--- src/rtl/debounce_pkg.sv ---
// ============================================================================
// Module      : debounce_pkg
// Description : Shared constants and width helpers for the debounce_pass block.
// Revision    : 1.0 - initial release
// ============================================================================
`default_nettype none

package debounce_pkg;

  localparam int N_CH_DEF      = 2;
  localparam int DB_CYCLES_DEF = 4;
  localparam int RST_VAL_DEF   = 0;
  localparam int SYNC_STAGES   = 2;

  function automatic int clog2(input int value);
    int res;
    res = 0;
    for (int i = 0; i < 31; i++) begin
      if ((32'd1 << i) < value) begin
        res = i + 1;
      end
    end
    return res;
  endfunction

  // A single-cycle debounce still needs a 1-bit counter to stay well formed.
  function automatic int cnt_width(input int db_cycles);
    int w;
    w = clog2(db_cycles);
    if (w < 1) begin
      w = 1;
    end
    return w;
  endfunction

endpackage

`default_nettype wire

--- src/rtl/debounce_ch.sv ---
// ============================================================================
// Module      : debounce_ch
// Description : One channel: 2-flop synchroniser, debounce counter, registered
//               level, and rise/fall pulses when DEBOUNCE_EDGE_EN is defined.
// Revision    : 1.0 - initial release
// ============================================================================
`default_nettype none

module debounce_ch
  import debounce_pkg::*;
#(
  parameter int DB_CYCLES = DB_CYCLES_DEF,
  parameter int RST_VAL   = RST_VAL_DEF
) (
  input  logic clk,
  input  logic rst_n,
  input  logic din,
  output logic dout,
  output logic rise,
  output logic fall
);

  localparam int              CNT_W   = cnt_width(DB_CYCLES);
  localparam logic [CNT_W-1:0] CNT_MAX = CNT_W'(DB_CYCLES - 1);
  localparam logic             RST_BIT = (RST_VAL != 0);

  logic [SYNC_STAGES-1:0] sync_q;
  logic [SYNC_STAGES-1:0] sync_d;
  logic [CNT_W-1:0]       cnt_q;
  logic [CNT_W-1:0]       cnt_d;
  logic                   dout_q;
  logic                   dout_d;
  logic                   sync_out;

  assign sync_out = sync_q[SYNC_STAGES-1];

  always_comb begin
    sync_d = {sync_q[SYNC_STAGES-2:0], din};
    cnt_d  = '0;
    dout_d = dout_q;
    // Any sample agreeing with the current level restarts the count.
    if (sync_out != dout_q) begin
      if (cnt_q == CNT_MAX) begin
        dout_d = sync_out;
      end else begin
        cnt_d = cnt_q + 1'b1;
      end
    end
  end

  always_ff @(posedge clk or negedge rst_n) begin
    if (!rst_n) begin
      sync_q <= {SYNC_STAGES{RST_BIT}};
      cnt_q  <= '0;
      dout_q <= RST_BIT;
    end else begin
      sync_q <= sync_d;
      cnt_q  <= cnt_d;
      dout_q <= dout_d;
    end
  end

  assign dout = dout_q;

`ifdef DEBOUNCE_EDGE_EN
  logic rise_q;
  logic rise_d;
  logic fall_q;
  logic fall_d;

  always_comb begin
    rise_d = dout_d & ~dout_q;
    fall_d = ~dout_d & dout_q;
  end

  always_ff @(posedge clk or negedge rst_n) begin
    if (!rst_n) begin
      rise_q <= 1'b0;
      fall_q <= 1'b0;
    end else begin
      rise_q <= rise_d;
      fall_q <= fall_d;
    end
  end

  assign rise = rise_q;
  assign fall = fall_q;
`else
  assign rise = 1'b0;
  assign fall = 1'b0;
`endif

endmodule

`default_nettype wire

--- src/rtl/debounce_pass.sv ---
// ============================================================================
// Module      : debounce_pass
// Description : N_CH-channel synchronise-and-debounce bank for pad inputs.
//               Optional edge pulses enabled by macro DEBOUNCE_EDGE_EN.
// Revision    : 1.0 - initial release
// ============================================================================
`default_nettype none

module debounce_pass
  import debounce_pkg::*;
#(
  parameter int N_CH      = N_CH_DEF,
  parameter int DB_CYCLES = DB_CYCLES_DEF,
  parameter int RST_VAL   = RST_VAL_DEF
) (
  input  logic            clk,
  input  logic            rst_n,
  input  logic [N_CH-1:0] din,
  output logic [N_CH-1:0] dout,
  output logic [N_CH-1:0] rise,
  output logic [N_CH-1:0] fall
);

  for (genvar i = 0; i < N_CH; i++) begin : g_ch
    debounce_ch #(
      .DB_CYCLES (DB_CYCLES),
      .RST_VAL   (RST_VAL)
    ) u_ch (
      .clk   (clk),
      .rst_n (rst_n),
      .din   (din[i]),
      .dout  (dout[i]),
      .rise  (rise[i]),
      .fall  (fall[i])
    );
  end

endmodule

`default_nettype wire

--- config.mk ---
export PLATFORM = ihp-sg13g2
export DESIGN_NAME = debounce_pass
export DESIGN_NICKNAME = d
export VERILOG_FILES = /design/src/rtl/debounce_pkg.sv /design/src/rtl/debounce_ch.sv /design/src/rtl/debounce_pass.sv
export SDC_FILE = /design/constraint.sdc
export NUM_CORES = 1
export LEC_CHECK = 0
export ABC_AREA = 1
export BUFFER_PORTS_ARGS = -buffer_cell sg13g2_buf_4
export CAP_MARGIN = 20
export CORE_AREA = 20 20 83 86
export CTS_CLUSTER_SIZE = 7
export DETAILED_ROUTE_END_ITERATION = 8
export DIE_AREA = 0 0 103 106
export GPL_TIMING_DRIVEN = 0
export PLACE_DENSITY_LB_ADDON = 0.15
export SYNTH_ARGS = -nofsm -noshare
export SYNTH_HDL_FRONTEND = slang
export SYNTH_HIERARCHICAL = 1
export SYNTH_SLANG_ARGS = --single-unit
export TNS_END_PERCENT = 100
--- constraint.sdc ---
create_clock -name clk -period 0.8 [get_ports clk]
set_clock_uncertainty 0.05 [all_clocks]
set_input_delay 0.12 -clock clk [delete_from_list [all_inputs] [get_ports clk]]
set_output_delay 0.12 -clock clk [all_outputs]
set_load 0.02 [all_outputs]
--- ihp-sg13g2_excerpts/config.mk ---
# Some lines of ihp-sg13g2/config.mk
# The design's config.mk overrides what is set with ?=.
export DONT_USE_CELLS += \
sg13g2_lgcp_1 \
sg13g2_sighold \
sg13g2_slgcp_1 \
sg13g2_dfrbp_2
export MIN_ROUTING_LAYER    ?= Metal2
export MAX_ROUTING_LAYER    ?= Metal5
--- ihp-sg13g2_excerpts/tech.lef ---
# Some lines of ihp-sg13g2/lef/sg13g2_tech.lef
LAYER Metal2
  TYPE ROUTING ;
  DIRECTION VERTICAL ;
  PITCH 0.48 ;
  WIDTH 0.20 ;
END Metal2
LAYER Metal3
  TYPE ROUTING ;
  DIRECTION HORIZONTAL ;
  PITCH 0.42 ;
  WIDTH 0.20 ;
END Metal3
LAYER Metal4
  TYPE ROUTING ;
  DIRECTION VERTICAL ;
  PITCH 0.48 ;
  WIDTH 0.20 ;
END Metal4
LAYER Metal5
  TYPE ROUTING ;
  DIRECTION HORIZONTAL ;
  PITCH 0.42 ;
  WIDTH 0.20 ;
END Metal5
# Some lines of ihp-sg13g2/lef/sg13g2_stdcell.lef
SITE CoreSite
  CLASS CORE ;
  SIZE 0.48 BY 3.78 ;
END CoreSite
--- ihp-sg13g2_excerpts/setRC.tcl ---
# Some lines of ihp-sg13g2/setRC.tcl
# Resistance in kohm and capacitance in pF, per um of wire. Final timing uses extracted values instead.
set_layer_rc -layer Metal2 -resistance 2.53519E-03 -capacitance 1.69121E-04
set_layer_rc -layer Metal3 -resistance 1.54329E-03 -capacitance 1.82832E-04
set_layer_rc -layer Metal4 -resistance 6.31424E-04 -capacitance 1.66454E-04
set_layer_rc -layer Metal5 -resistance 6.84051E-04 -capacitance 8.57431E-05
set_wire_rc -signal -resistance 2.07259E-03 -capacitance 1.73072E-04
set_wire_rc -clock -resistance 2.48603E-03 -capacitance 1.44812E-04
--- ihp-sg13g2_excerpts/cells.lib ---
/* An excerpt, not the whole library; the values are those that the flow read. It holds, for a
   selection of cell families, the type with the most total area after synthesis of run 1. Some
   cells of the worst setup path after layout of run 1 are included. Some of that path's arcs have
   their delay table, with only the index points near the path's slews and loads. The other tables
   are samples, cut to their first index points. Everything else is left out. */
/* ihp-sg13g2/lib/sg13g2_stdcell_typ_1p20V_25C.lib */
library (sg13g2_stdcell_typ_1p20V_25C) {
  delay_model : table_lookup;
  capacitive_load_unit (1,pf);
  leakage_power_unit : "1pW";
  time_unit : "1ns";
  voltage_unit : "1V";
  input_threshold_pct_fall : 50;
  input_threshold_pct_rise : 50;
  nom_temperature : 25;
  nom_voltage : 1.2;
  output_threshold_pct_fall : 50;
  output_threshold_pct_rise : 50;
  slew_lower_threshold_pct_fall : 20;
  slew_lower_threshold_pct_rise : 20;
  slew_upper_threshold_pct_fall : 80;
  slew_upper_threshold_pct_rise : 80;
  operating_conditions (sg13g2_stdcell_typ_1p20V_25C) {
    process : 1;
    temperature : 25;
    voltage : 1.2;
  }
  power_lut_template (POWER_7x7ds1) {
    variable_1 : input_transition_time;
    variable_2 : total_output_net_capacitance;
  }
  lu_table_template (TIMING_DELAY_7x7ds1) {
    variable_1 : input_net_transition;
    variable_2 : total_output_net_capacitance;
  }
  power_lut_template (passive_POWER_7x1ds1) {
    variable_1 : input_transition_time;
  }
  cell (sg13g2_buf_1) {
    area : 7.2576;
    cell_leakage_power : 110.317;
    pin (X) {
      direction : "output";
      function : "A";
    }
    pin (A) {
      direction : "input";
      capacitance : 0.00226339;
    }
  }
  cell (sg13g2_buf_4) {
    area : 14.5152;
    pin (X) {
      direction : "output";
      function : "A";
      timing () {
        related_pin : "A";
        timing_sense : positive_unate;
        timing_type : combinational;
        cell_rise (TIMING_DELAY_7x7ds1) {
          index_1 ("0.0186, 0.0966");
          index_2 ("0.001, 0.0936");
          values ( \
            "0.0708627, 0.146472", \
            "0.112562, 0.189354" \
          );
        }
      }
    }
    pin (A) {
      direction : "input";
      capacitance : 0.00370215;
    }
  }
  cell (sg13g2_dfrbpq_1) {
    area : 48.9888;
    cell_leakage_power : 510.516;
    pin (Q) {
      direction : "output";
      function : "IQ";
      timing () {
        related_pin : "CLK";
        timing_sense : non_unate;
        timing_type : rising_edge;
        cell_rise (TIMING_DELAY_7x7ds1) {
          index_1 ("0.0186, 0.0966");
          index_2 ("0.001, 0.0234");
          values ( \
            "0.156312, 0.221556", \
            "0.193883, 0.259702" \
          );
        }
      }
    }
    pin (CLK) {
      direction : "input";
      capacitance : 0.00276968;
      internal_power () {
        rise_power (passive_POWER_7x1ds1) {
          index_1 ("0.0186, 0.0966");
          values ( \
            "0.0110468, 0.0106605" \
          );
        }
      }
    }
    pin (D) {
      direction : "input";
      capacitance : 0.00141962;
    }
    pin (RESET_B) {
      direction : "input";
      capacitance : 0.00508666;
    }
    ff (IQ,IQN) {
      clear : "RESET_B'";
      clocked_on : "CLK";
      next_state : "D";
    }
  }
  cell (sg13g2_nand2_1) {
    area : 7.2576;
    cell_leakage_power : 81.2456;
    pin (Y) {
      direction : "output";
      function : "!(A*B)";
    }
    pin (A) {
      direction : "input";
      capacitance : 0.00288593;
    }
    pin (B) {
      direction : "input";
      capacitance : 0.00297812;
    }
  }
  cell (sg13g2_xnor2_1) {
    area : 14.5152;
    cell_leakage_power : 194.767;
    pin (Y) {
      direction : "output";
      function : "!(A^B)";
      internal_power () {
        related_pin : "B";
        rise_power (POWER_7x7ds1) {
          index_1 ("0.0186, 0.0966");
          index_2 ("0.001, 0.0234, 0.039");
          values ( \
            "0.00795466, 0.0079216, 0.00774113", \
            "0.00761747, 0.00777512, 0.00773681" \
          );
        }
      }
    }
    pin (A) {
      direction : "input";
      capacitance : 0.00562179;
    }
    pin (B) {
      direction : "input";
      capacitance : 0.00508831;
    }
  }
}
# The excerpt's cells in the synthesized netlist of run 1
# synth_cell_usage
lib_cell	n	total_area_um2
dfrbpq_1	10	489.9
xnor2_1	4	58.1
nand2_1	6	43.5
buf_1	4	29.0
types not in the excerpt (3)	8	61.7
all cells	32	682.2

# Cell delays on the worst setup path of the routed design of run 1
# With extracted wires. A load is pins plus wire; the timer also models wire resistance, so a delay can differ from the table's value at that load.
# layout_path_start
path_kind	flip-flop to output port
launch_clk_at_ns	0.1627
# layout_path_arcs
lib_cell	arc	edges	input_wire_delay_ns	input_slew_ns	output_load_pF	cell_delay_ns	t_out_ns
dfrbpq_1	CLK -> Q	rise -> rise	0.0000	0.0547	0.0186	0.2251	0.3878
buf_4	A -> X	rise -> rise	0.0002	0.0833	0.0226	0.1232	0.5112
# layout_capture
arrival_ns	0.5115
required_time_ns	0.6300
slack_ns	0.1185

==> impl_metrics.yaml, run 1 <==
setup_path:
  critPathKind: "reg2out"
  reg2reg_slack_ns: 0.22
  crit_buf_inv: 1
  max_stage_delay_ns: 0.23
  critPathRequiredTime_ns: 0.63
  reg2reg_depth: 2
  cp_num_cells: 1
  start_kind: "flip-flop"
  end_kind: "output port"
  crit_family: "flip-flops"
  worstPathArrival_ns: 0.51
  crit_slowest_cell: "dfrbpq_1"
  cp_cell_sequence: "buf_4"
  crit_fanout: 3
timing:
  period_minus_slack_ns: 0.682
  hold_viol: 0
  finalSetupViolations: 0
  hold_slack_ns: 0.0820
  drv_slew: 0
  clock.fmax_ghz: 1.47
  tns_ns: 0
  drv_fanout: 0
  slew_headroom_pct: 91.3
  tightestPinTransition_ns: 0.218
  finalCritPeriodShare_pct: 85.2
  grt_setup_unrepaired: "false"
floorplanning:
  dieArea_um2: 10900
  core_um2: 3770
  start_util_pct: 18.1
  rows: 16
  boundaryPins: 10
  nWellTaps: 0
  fp.dieH_um: 106
  die_width_um: 103
cells_and_area:
  areaGrowthSynthToFinish_pct: 22.6
  mostFrequentLayoutCell: "dfrbpq_1"
  mostFrequentLayoutCells: "10 x dfrbpq_1, 6 x nand2_1, 5 x buf_1, 5 x buf_4"
  layout-drive-gt1-share_pct: 17.8
  stdcell_count: 45
  nNetsFinal: 51
  finish.utilization_pct: 22.2
  diodes: 0
route:
  viasPerCell: 4.93
  routedWlPerCell_um: 20.8
  wirelength_um: 937
  drtIter0Drc: 3
  vias: 222
  drcViolationCount: 0
  drt-pass1-iter-count: 2
  ant_nets: 0
logic_synthesis:
  synthMuxAreaShare_pct: 0
  synth-seq-area-share_pct: 71.8
  synth_compound_area_share_pct: 0
  post_synth_and_or_nand_nor_area_fraction_pct: 13.3
  synth_cell_types: 7
  synth_area_per_cell_um2: 21.3
  syn-cell-area_um2: 682
  synth-xor-area-share_pct: 8.51
  ys_ff_latch: 10
  synth_comb_area_leader: "simple AND/OR/NAND/NOR gates"
  synth.yosys.warnings: 5
  synthCells: 32
grt:
  first_global_vias: 241
  antenna_found_initial: 0
  grt_max_degree: 9
  grt_overflow: 0
  globalRouteTotalUtil_pct: 1.44
  grt_pass1_wl_um: 1460
outcome:
  status: "finished clean"
clock_tree:
  clockRootBuffer: "buf_2"
  cts_tree: "done"
  cts_hold_buf: 2
  cts_sinks: 10
  path_clk_slew_ns: 0.05
  cts_buffers: 3
  clock_latency_ns: 0.16
  cts.repair.resized: 0
  postCtsSetupBuffers: 0
  clockBufferDepth: 2
  h-tree-depth: 1
hold_path:
  hold_class: "in2async"
place:
  place.gp.congestion: 0.480
  portBuffers: 5
  dp_hpwl_um: 753
  placed_cells_incl_taps: 40
pwr:
  leakage_nw: 185
  p_total_w: 0.00133
  p_per_area_nw_per_um2: 1590
  ir_drop_mv: 6.10
run:
  cap_violations: 0
[through the flow]
| step | setup WS (ns) | cell area [um2] |
|---|---|---|
| 2_1_floorplan | 0.224 | 697 |
| 3_3_place_gp | 0.269 | 769 |
| 3_5_place_dp | 0.149 | 777 |
| 4_1_cts | 0.103 | 836 |
| 5_1_grt | 0.0720 | 836 |
| 6_report | 0.118 | 836 |
[sequential cells by signal, indices dropped and copies added (netlist names)]
register and flops:
g_ch.u_ch/sync_q 4, g_ch.u_ch/dout 2, g_ch.u_ch/cnt_q 4
[cell usage after synthesis]
master | number | area share (%)
dfrbpq_1 | 10 | 72
nand2_1 | 6 | 6.4
buf_1 | 4 | 4.3
nor2_1 | 4 | 4.3
xnor2_1 | 4 | 8.5
nand3_1 | 2 | 2.7
tielo | 2 | 2.1
[logic make-up (layout without fill, tap and decap cells)]
family / count (synthesis) / count (layout)
other: 2 / 4
DFF: 10 / 10
buffers and inverters: 4 / 15
and+or+nand+nor: 12 / 12
xor gates and xnor gates: 4 / 4
[area by class of cell]
cell class / count / area (um2)
multi-input cells: 16 / 149
repair buffers: 8 / 112
flip-flops and latches: 10 / 490
plain buffers: 4 / 29.0
tie cells: 4 / 29.0
clock buffers: 3 / 27.2
fillers: 273 / 2940
[worst register-to-register path, delay by kind of cell, from the launching register on]
kind | cells | stage delay [ns]
DFF | 1 | 0.21
xor gates and xnor gates | 1 | 0.12
and+or+nand+nor | 1 | 0.07
[power breakdown]
group	internal, W	switching (W)
Sequential	0.000850	0.0000753
Clock	0.0000745	0.0000994
Combinational	0.000122	0.000107
[routing by layer]
metal	part of all wire (%)	vias up	wire [um]	track usage, %
Metal1	-	128	-	-
Metal2	55	92	517	3.86
Metal3	44	2	414	2.17
Metal4	0.53	0	5	0
Metal5	0	-	0	0
[final timing paths]
check,start,endpoint
worst min register to register,g_ch[1].u_ch/sync_q[0],g_ch[1].u_ch/sync_q[1]
worst max register to register,g_ch[1].u_ch/dout,g_ch[1].u_ch/cnt_q[0]
worst min-delay path,rst_n,g_ch[0].u_ch/sync_q[1]
min in group clk,g_ch[1].u_ch/sync_q[0],g_ch[1].u_ch/sync_q[1]
worst max-delay path,g_ch[1].u_ch/dout,dout[1]
max in group asynchronous,rst_n,g_ch[0].u_ch/dout
(Power assumes the default switching activity.)
==> run 2: changes to the inputs <==
--- a/config.mk
+++ b/config.mk
@@ -8,10 +8,10 @@
 export ABC_AREA = 1
 export BUFFER_PORTS_ARGS = -buffer_cell sg13g2_buf_4
 export CAP_MARGIN = 20
-export CORE_AREA = 20 20 83 86
+export CORE_AREA = 18 18 81 84
 export CTS_CLUSTER_SIZE = 7
 export DETAILED_ROUTE_END_ITERATION = 8
-export DIE_AREA = 0 0 103 106
+export DIE_AREA = 0 0 99 102
 export GPL_TIMING_DRIVEN = 0
 export PLACE_DENSITY_LB_ADDON = 0.15
 export SYNTH_ARGS = -nofsm -noshare
==> impl_metrics.yaml, run 2 (synthesized netlist as in run 1, its figures left out) <==
cells_and_area:
  register_area_um2: 490
  multiInputGateArea_um2: 149
  diodes: 0
  mostFrequentLayoutCell: "dfrbpq_1"
  mostFrequentLayoutCells: "10 x dfrbpq_1, 6 x nand2_1, 5 x buf_1, 5 x buf_4"
  areaGrowthSynthToFinish_pct: 22.6
  nNetsFinal: 51
  layout-drive-gt1-share_pct: 17.8
  fill_cells: 298
timing:
  period_minus_slack_ns: 0.668
  finalCritPeriodShare_pct: 83.4
  drv_fanout: 0
  tightestPinTransition_ns: 0.207
  clock.fmax_ghz: 1.50
  hold_slack_ns: 0.0914
  hold_viol: 0
  tns_ns: 0
  slew_headroom_pct: 91.7
  drv_slew: 0
  finalSetupViolations: 0
  grt_setup_unrepaired: "false"
floorplanning:
  core_um2: 4010
  rows: 17
  dieArea_um2: 10100
  die_width_um: 99
  boundaryPins: 10
  start_util_pct: 17.0
  nWellTaps: 0
  fp.dieH_um: 102
pwr:
  p_per_area_nw_per_um2: 1580
  ir_drop_mv: 10.9
  leakage_nw: 199
grt:
  globalRouteTotalUtil_pct: 1.39
  first_global_vias: 220
  antenna_found_initial: 0
  grt_use_metal3_pct: 3.08
  gr-max-usage-layer: "Metal3"
  grt_pass1_wl_um: 1330
  metal2_usage_pct: 2.35
  grt_max_degree: 9
  grtUsagemetal4_pct: 0
  grt_overflow: 0
place:
  portBuffers: 5
  place.gp.congestion: 0.469
run:
  cap_violations: 0
route:
  ant_nets: 0
  routedWlPerCell_um: 19.0
  drcViolationCount: 0
  vias: 209
  viasPerCell: 4.64
  drt-pass1-iter-count: 2
  drtIter0Drc: 8
  wirelength_um: 853
clock_tree:
  cts_buffers: 3
  h-tree-depth: 1
  clock_latency_ns: 0.16
  postCtsSetupBuffers: 0
  path_clk_slew_ns: 0.06
  cts_tree: "done"
  clockBufferDepth: 2
  clockRootBuffer: "buf_2"
  cts_sinks: 10
setup_path:
  timing.rr.start: "g_ch[0].u_ch/dout"
  crit_family: "flip-flops"
  reg2reg_to: "g_ch[0].u_ch/cnt_q[0]"
  start_kind: "flip-flop"
  critPathKind: "reg2out"
  cp_cell_sequence: "buf_4"
  crit_fanout: 3
  critPathRequiredTime_ns: 0.63
  max_stage_delay_ns: 0.22
  worstPathArrival_ns: 0.50
  crit_slowest_cell: "dfrbpq_1"
  reg2reg_slack_ns: 0.24
  end_kind: "output port"
  reg2reg_depth: 2
  crit_buf_inv: 1
outcome:
  status: "finished clean"
hold_path:
  hold_class: "in2async"
[run 2: cell counts in the layout (fill, tap and decap cells not counted)]
No cell type changed its count.
[run 2: timing repair]
item	4_1_cts	5_1_grt
gates resized for setup	0	0
hold buffers	2	0
endpoints found under the hold margin	2	0
[run 2: through the flow]
stage / worst slack (ns) / area (um2) / utilization (%) / instances / total power (W)
detailed placement: 0.159 / 777 / 19.4 / 40 / 0.00115
global route: 0.0758 / 836 / 20.9 / 45 / 0.00139
CTS: 0.113 / 836 / 20.9 / 45 / 0.00134
floorplan: 0.224 / 697 / - / 34 / 0.00106
global placement: 0.243 / 769 / 19.2 / 39 / 0.00115
finish: 0.132 / 836 / 20.9 / 45 / 0.00132
[run 2: area by class of cell]
| cell class | count | share of cell area [%] |
|---|---|---|
| Timing Repair Buffer | 8 | 13.4 |
| Clock buffer | 3 | 3.25 |
| Sequential cell | 10 | 58.6 |
| Buffer | 4 | 3.47 |
| Multi-Input combinational cell | 16 | 17.8 |
| Tie cell | 4 | 3.47 |
[run 2: worst max path at each step]
stage                     slack [ns]               endpoint               from  cells past startpoint
final                           0.13                dout[0]  g_ch[0].u_ch/dout                      1
after global routing            0.08                dout[1]  g_ch[1].u_ch/dout                      1
after floorplan                 0.22  g_ch[0].u_ch/cnt_q[1]  g_ch[0].u_ch/dout                      2
after CTS                       0.11                dout[1]  g_ch[1].u_ch/dout                      1
after detailed placement        0.16  g_ch[1].u_ch/cnt_q[1]              rst_n                      2
after global placement          0.24  g_ch[1].u_ch/cnt_q[0]  g_ch[1].u_ch/dout                      2
[run 2: power breakdown]
part	internal (W)	switching, W
logic	0.000122	0.0000978
clock network	0.0000747	0.000104
registers	0.000850	0.0000702
[run 2: layer usage]
layer | wire length [um] | part of all wire [%]
Metal2 | 382 | 45
Metal3 | 471 | 55
Metal4 | 0 | 0
Metal5 | 0 | 0
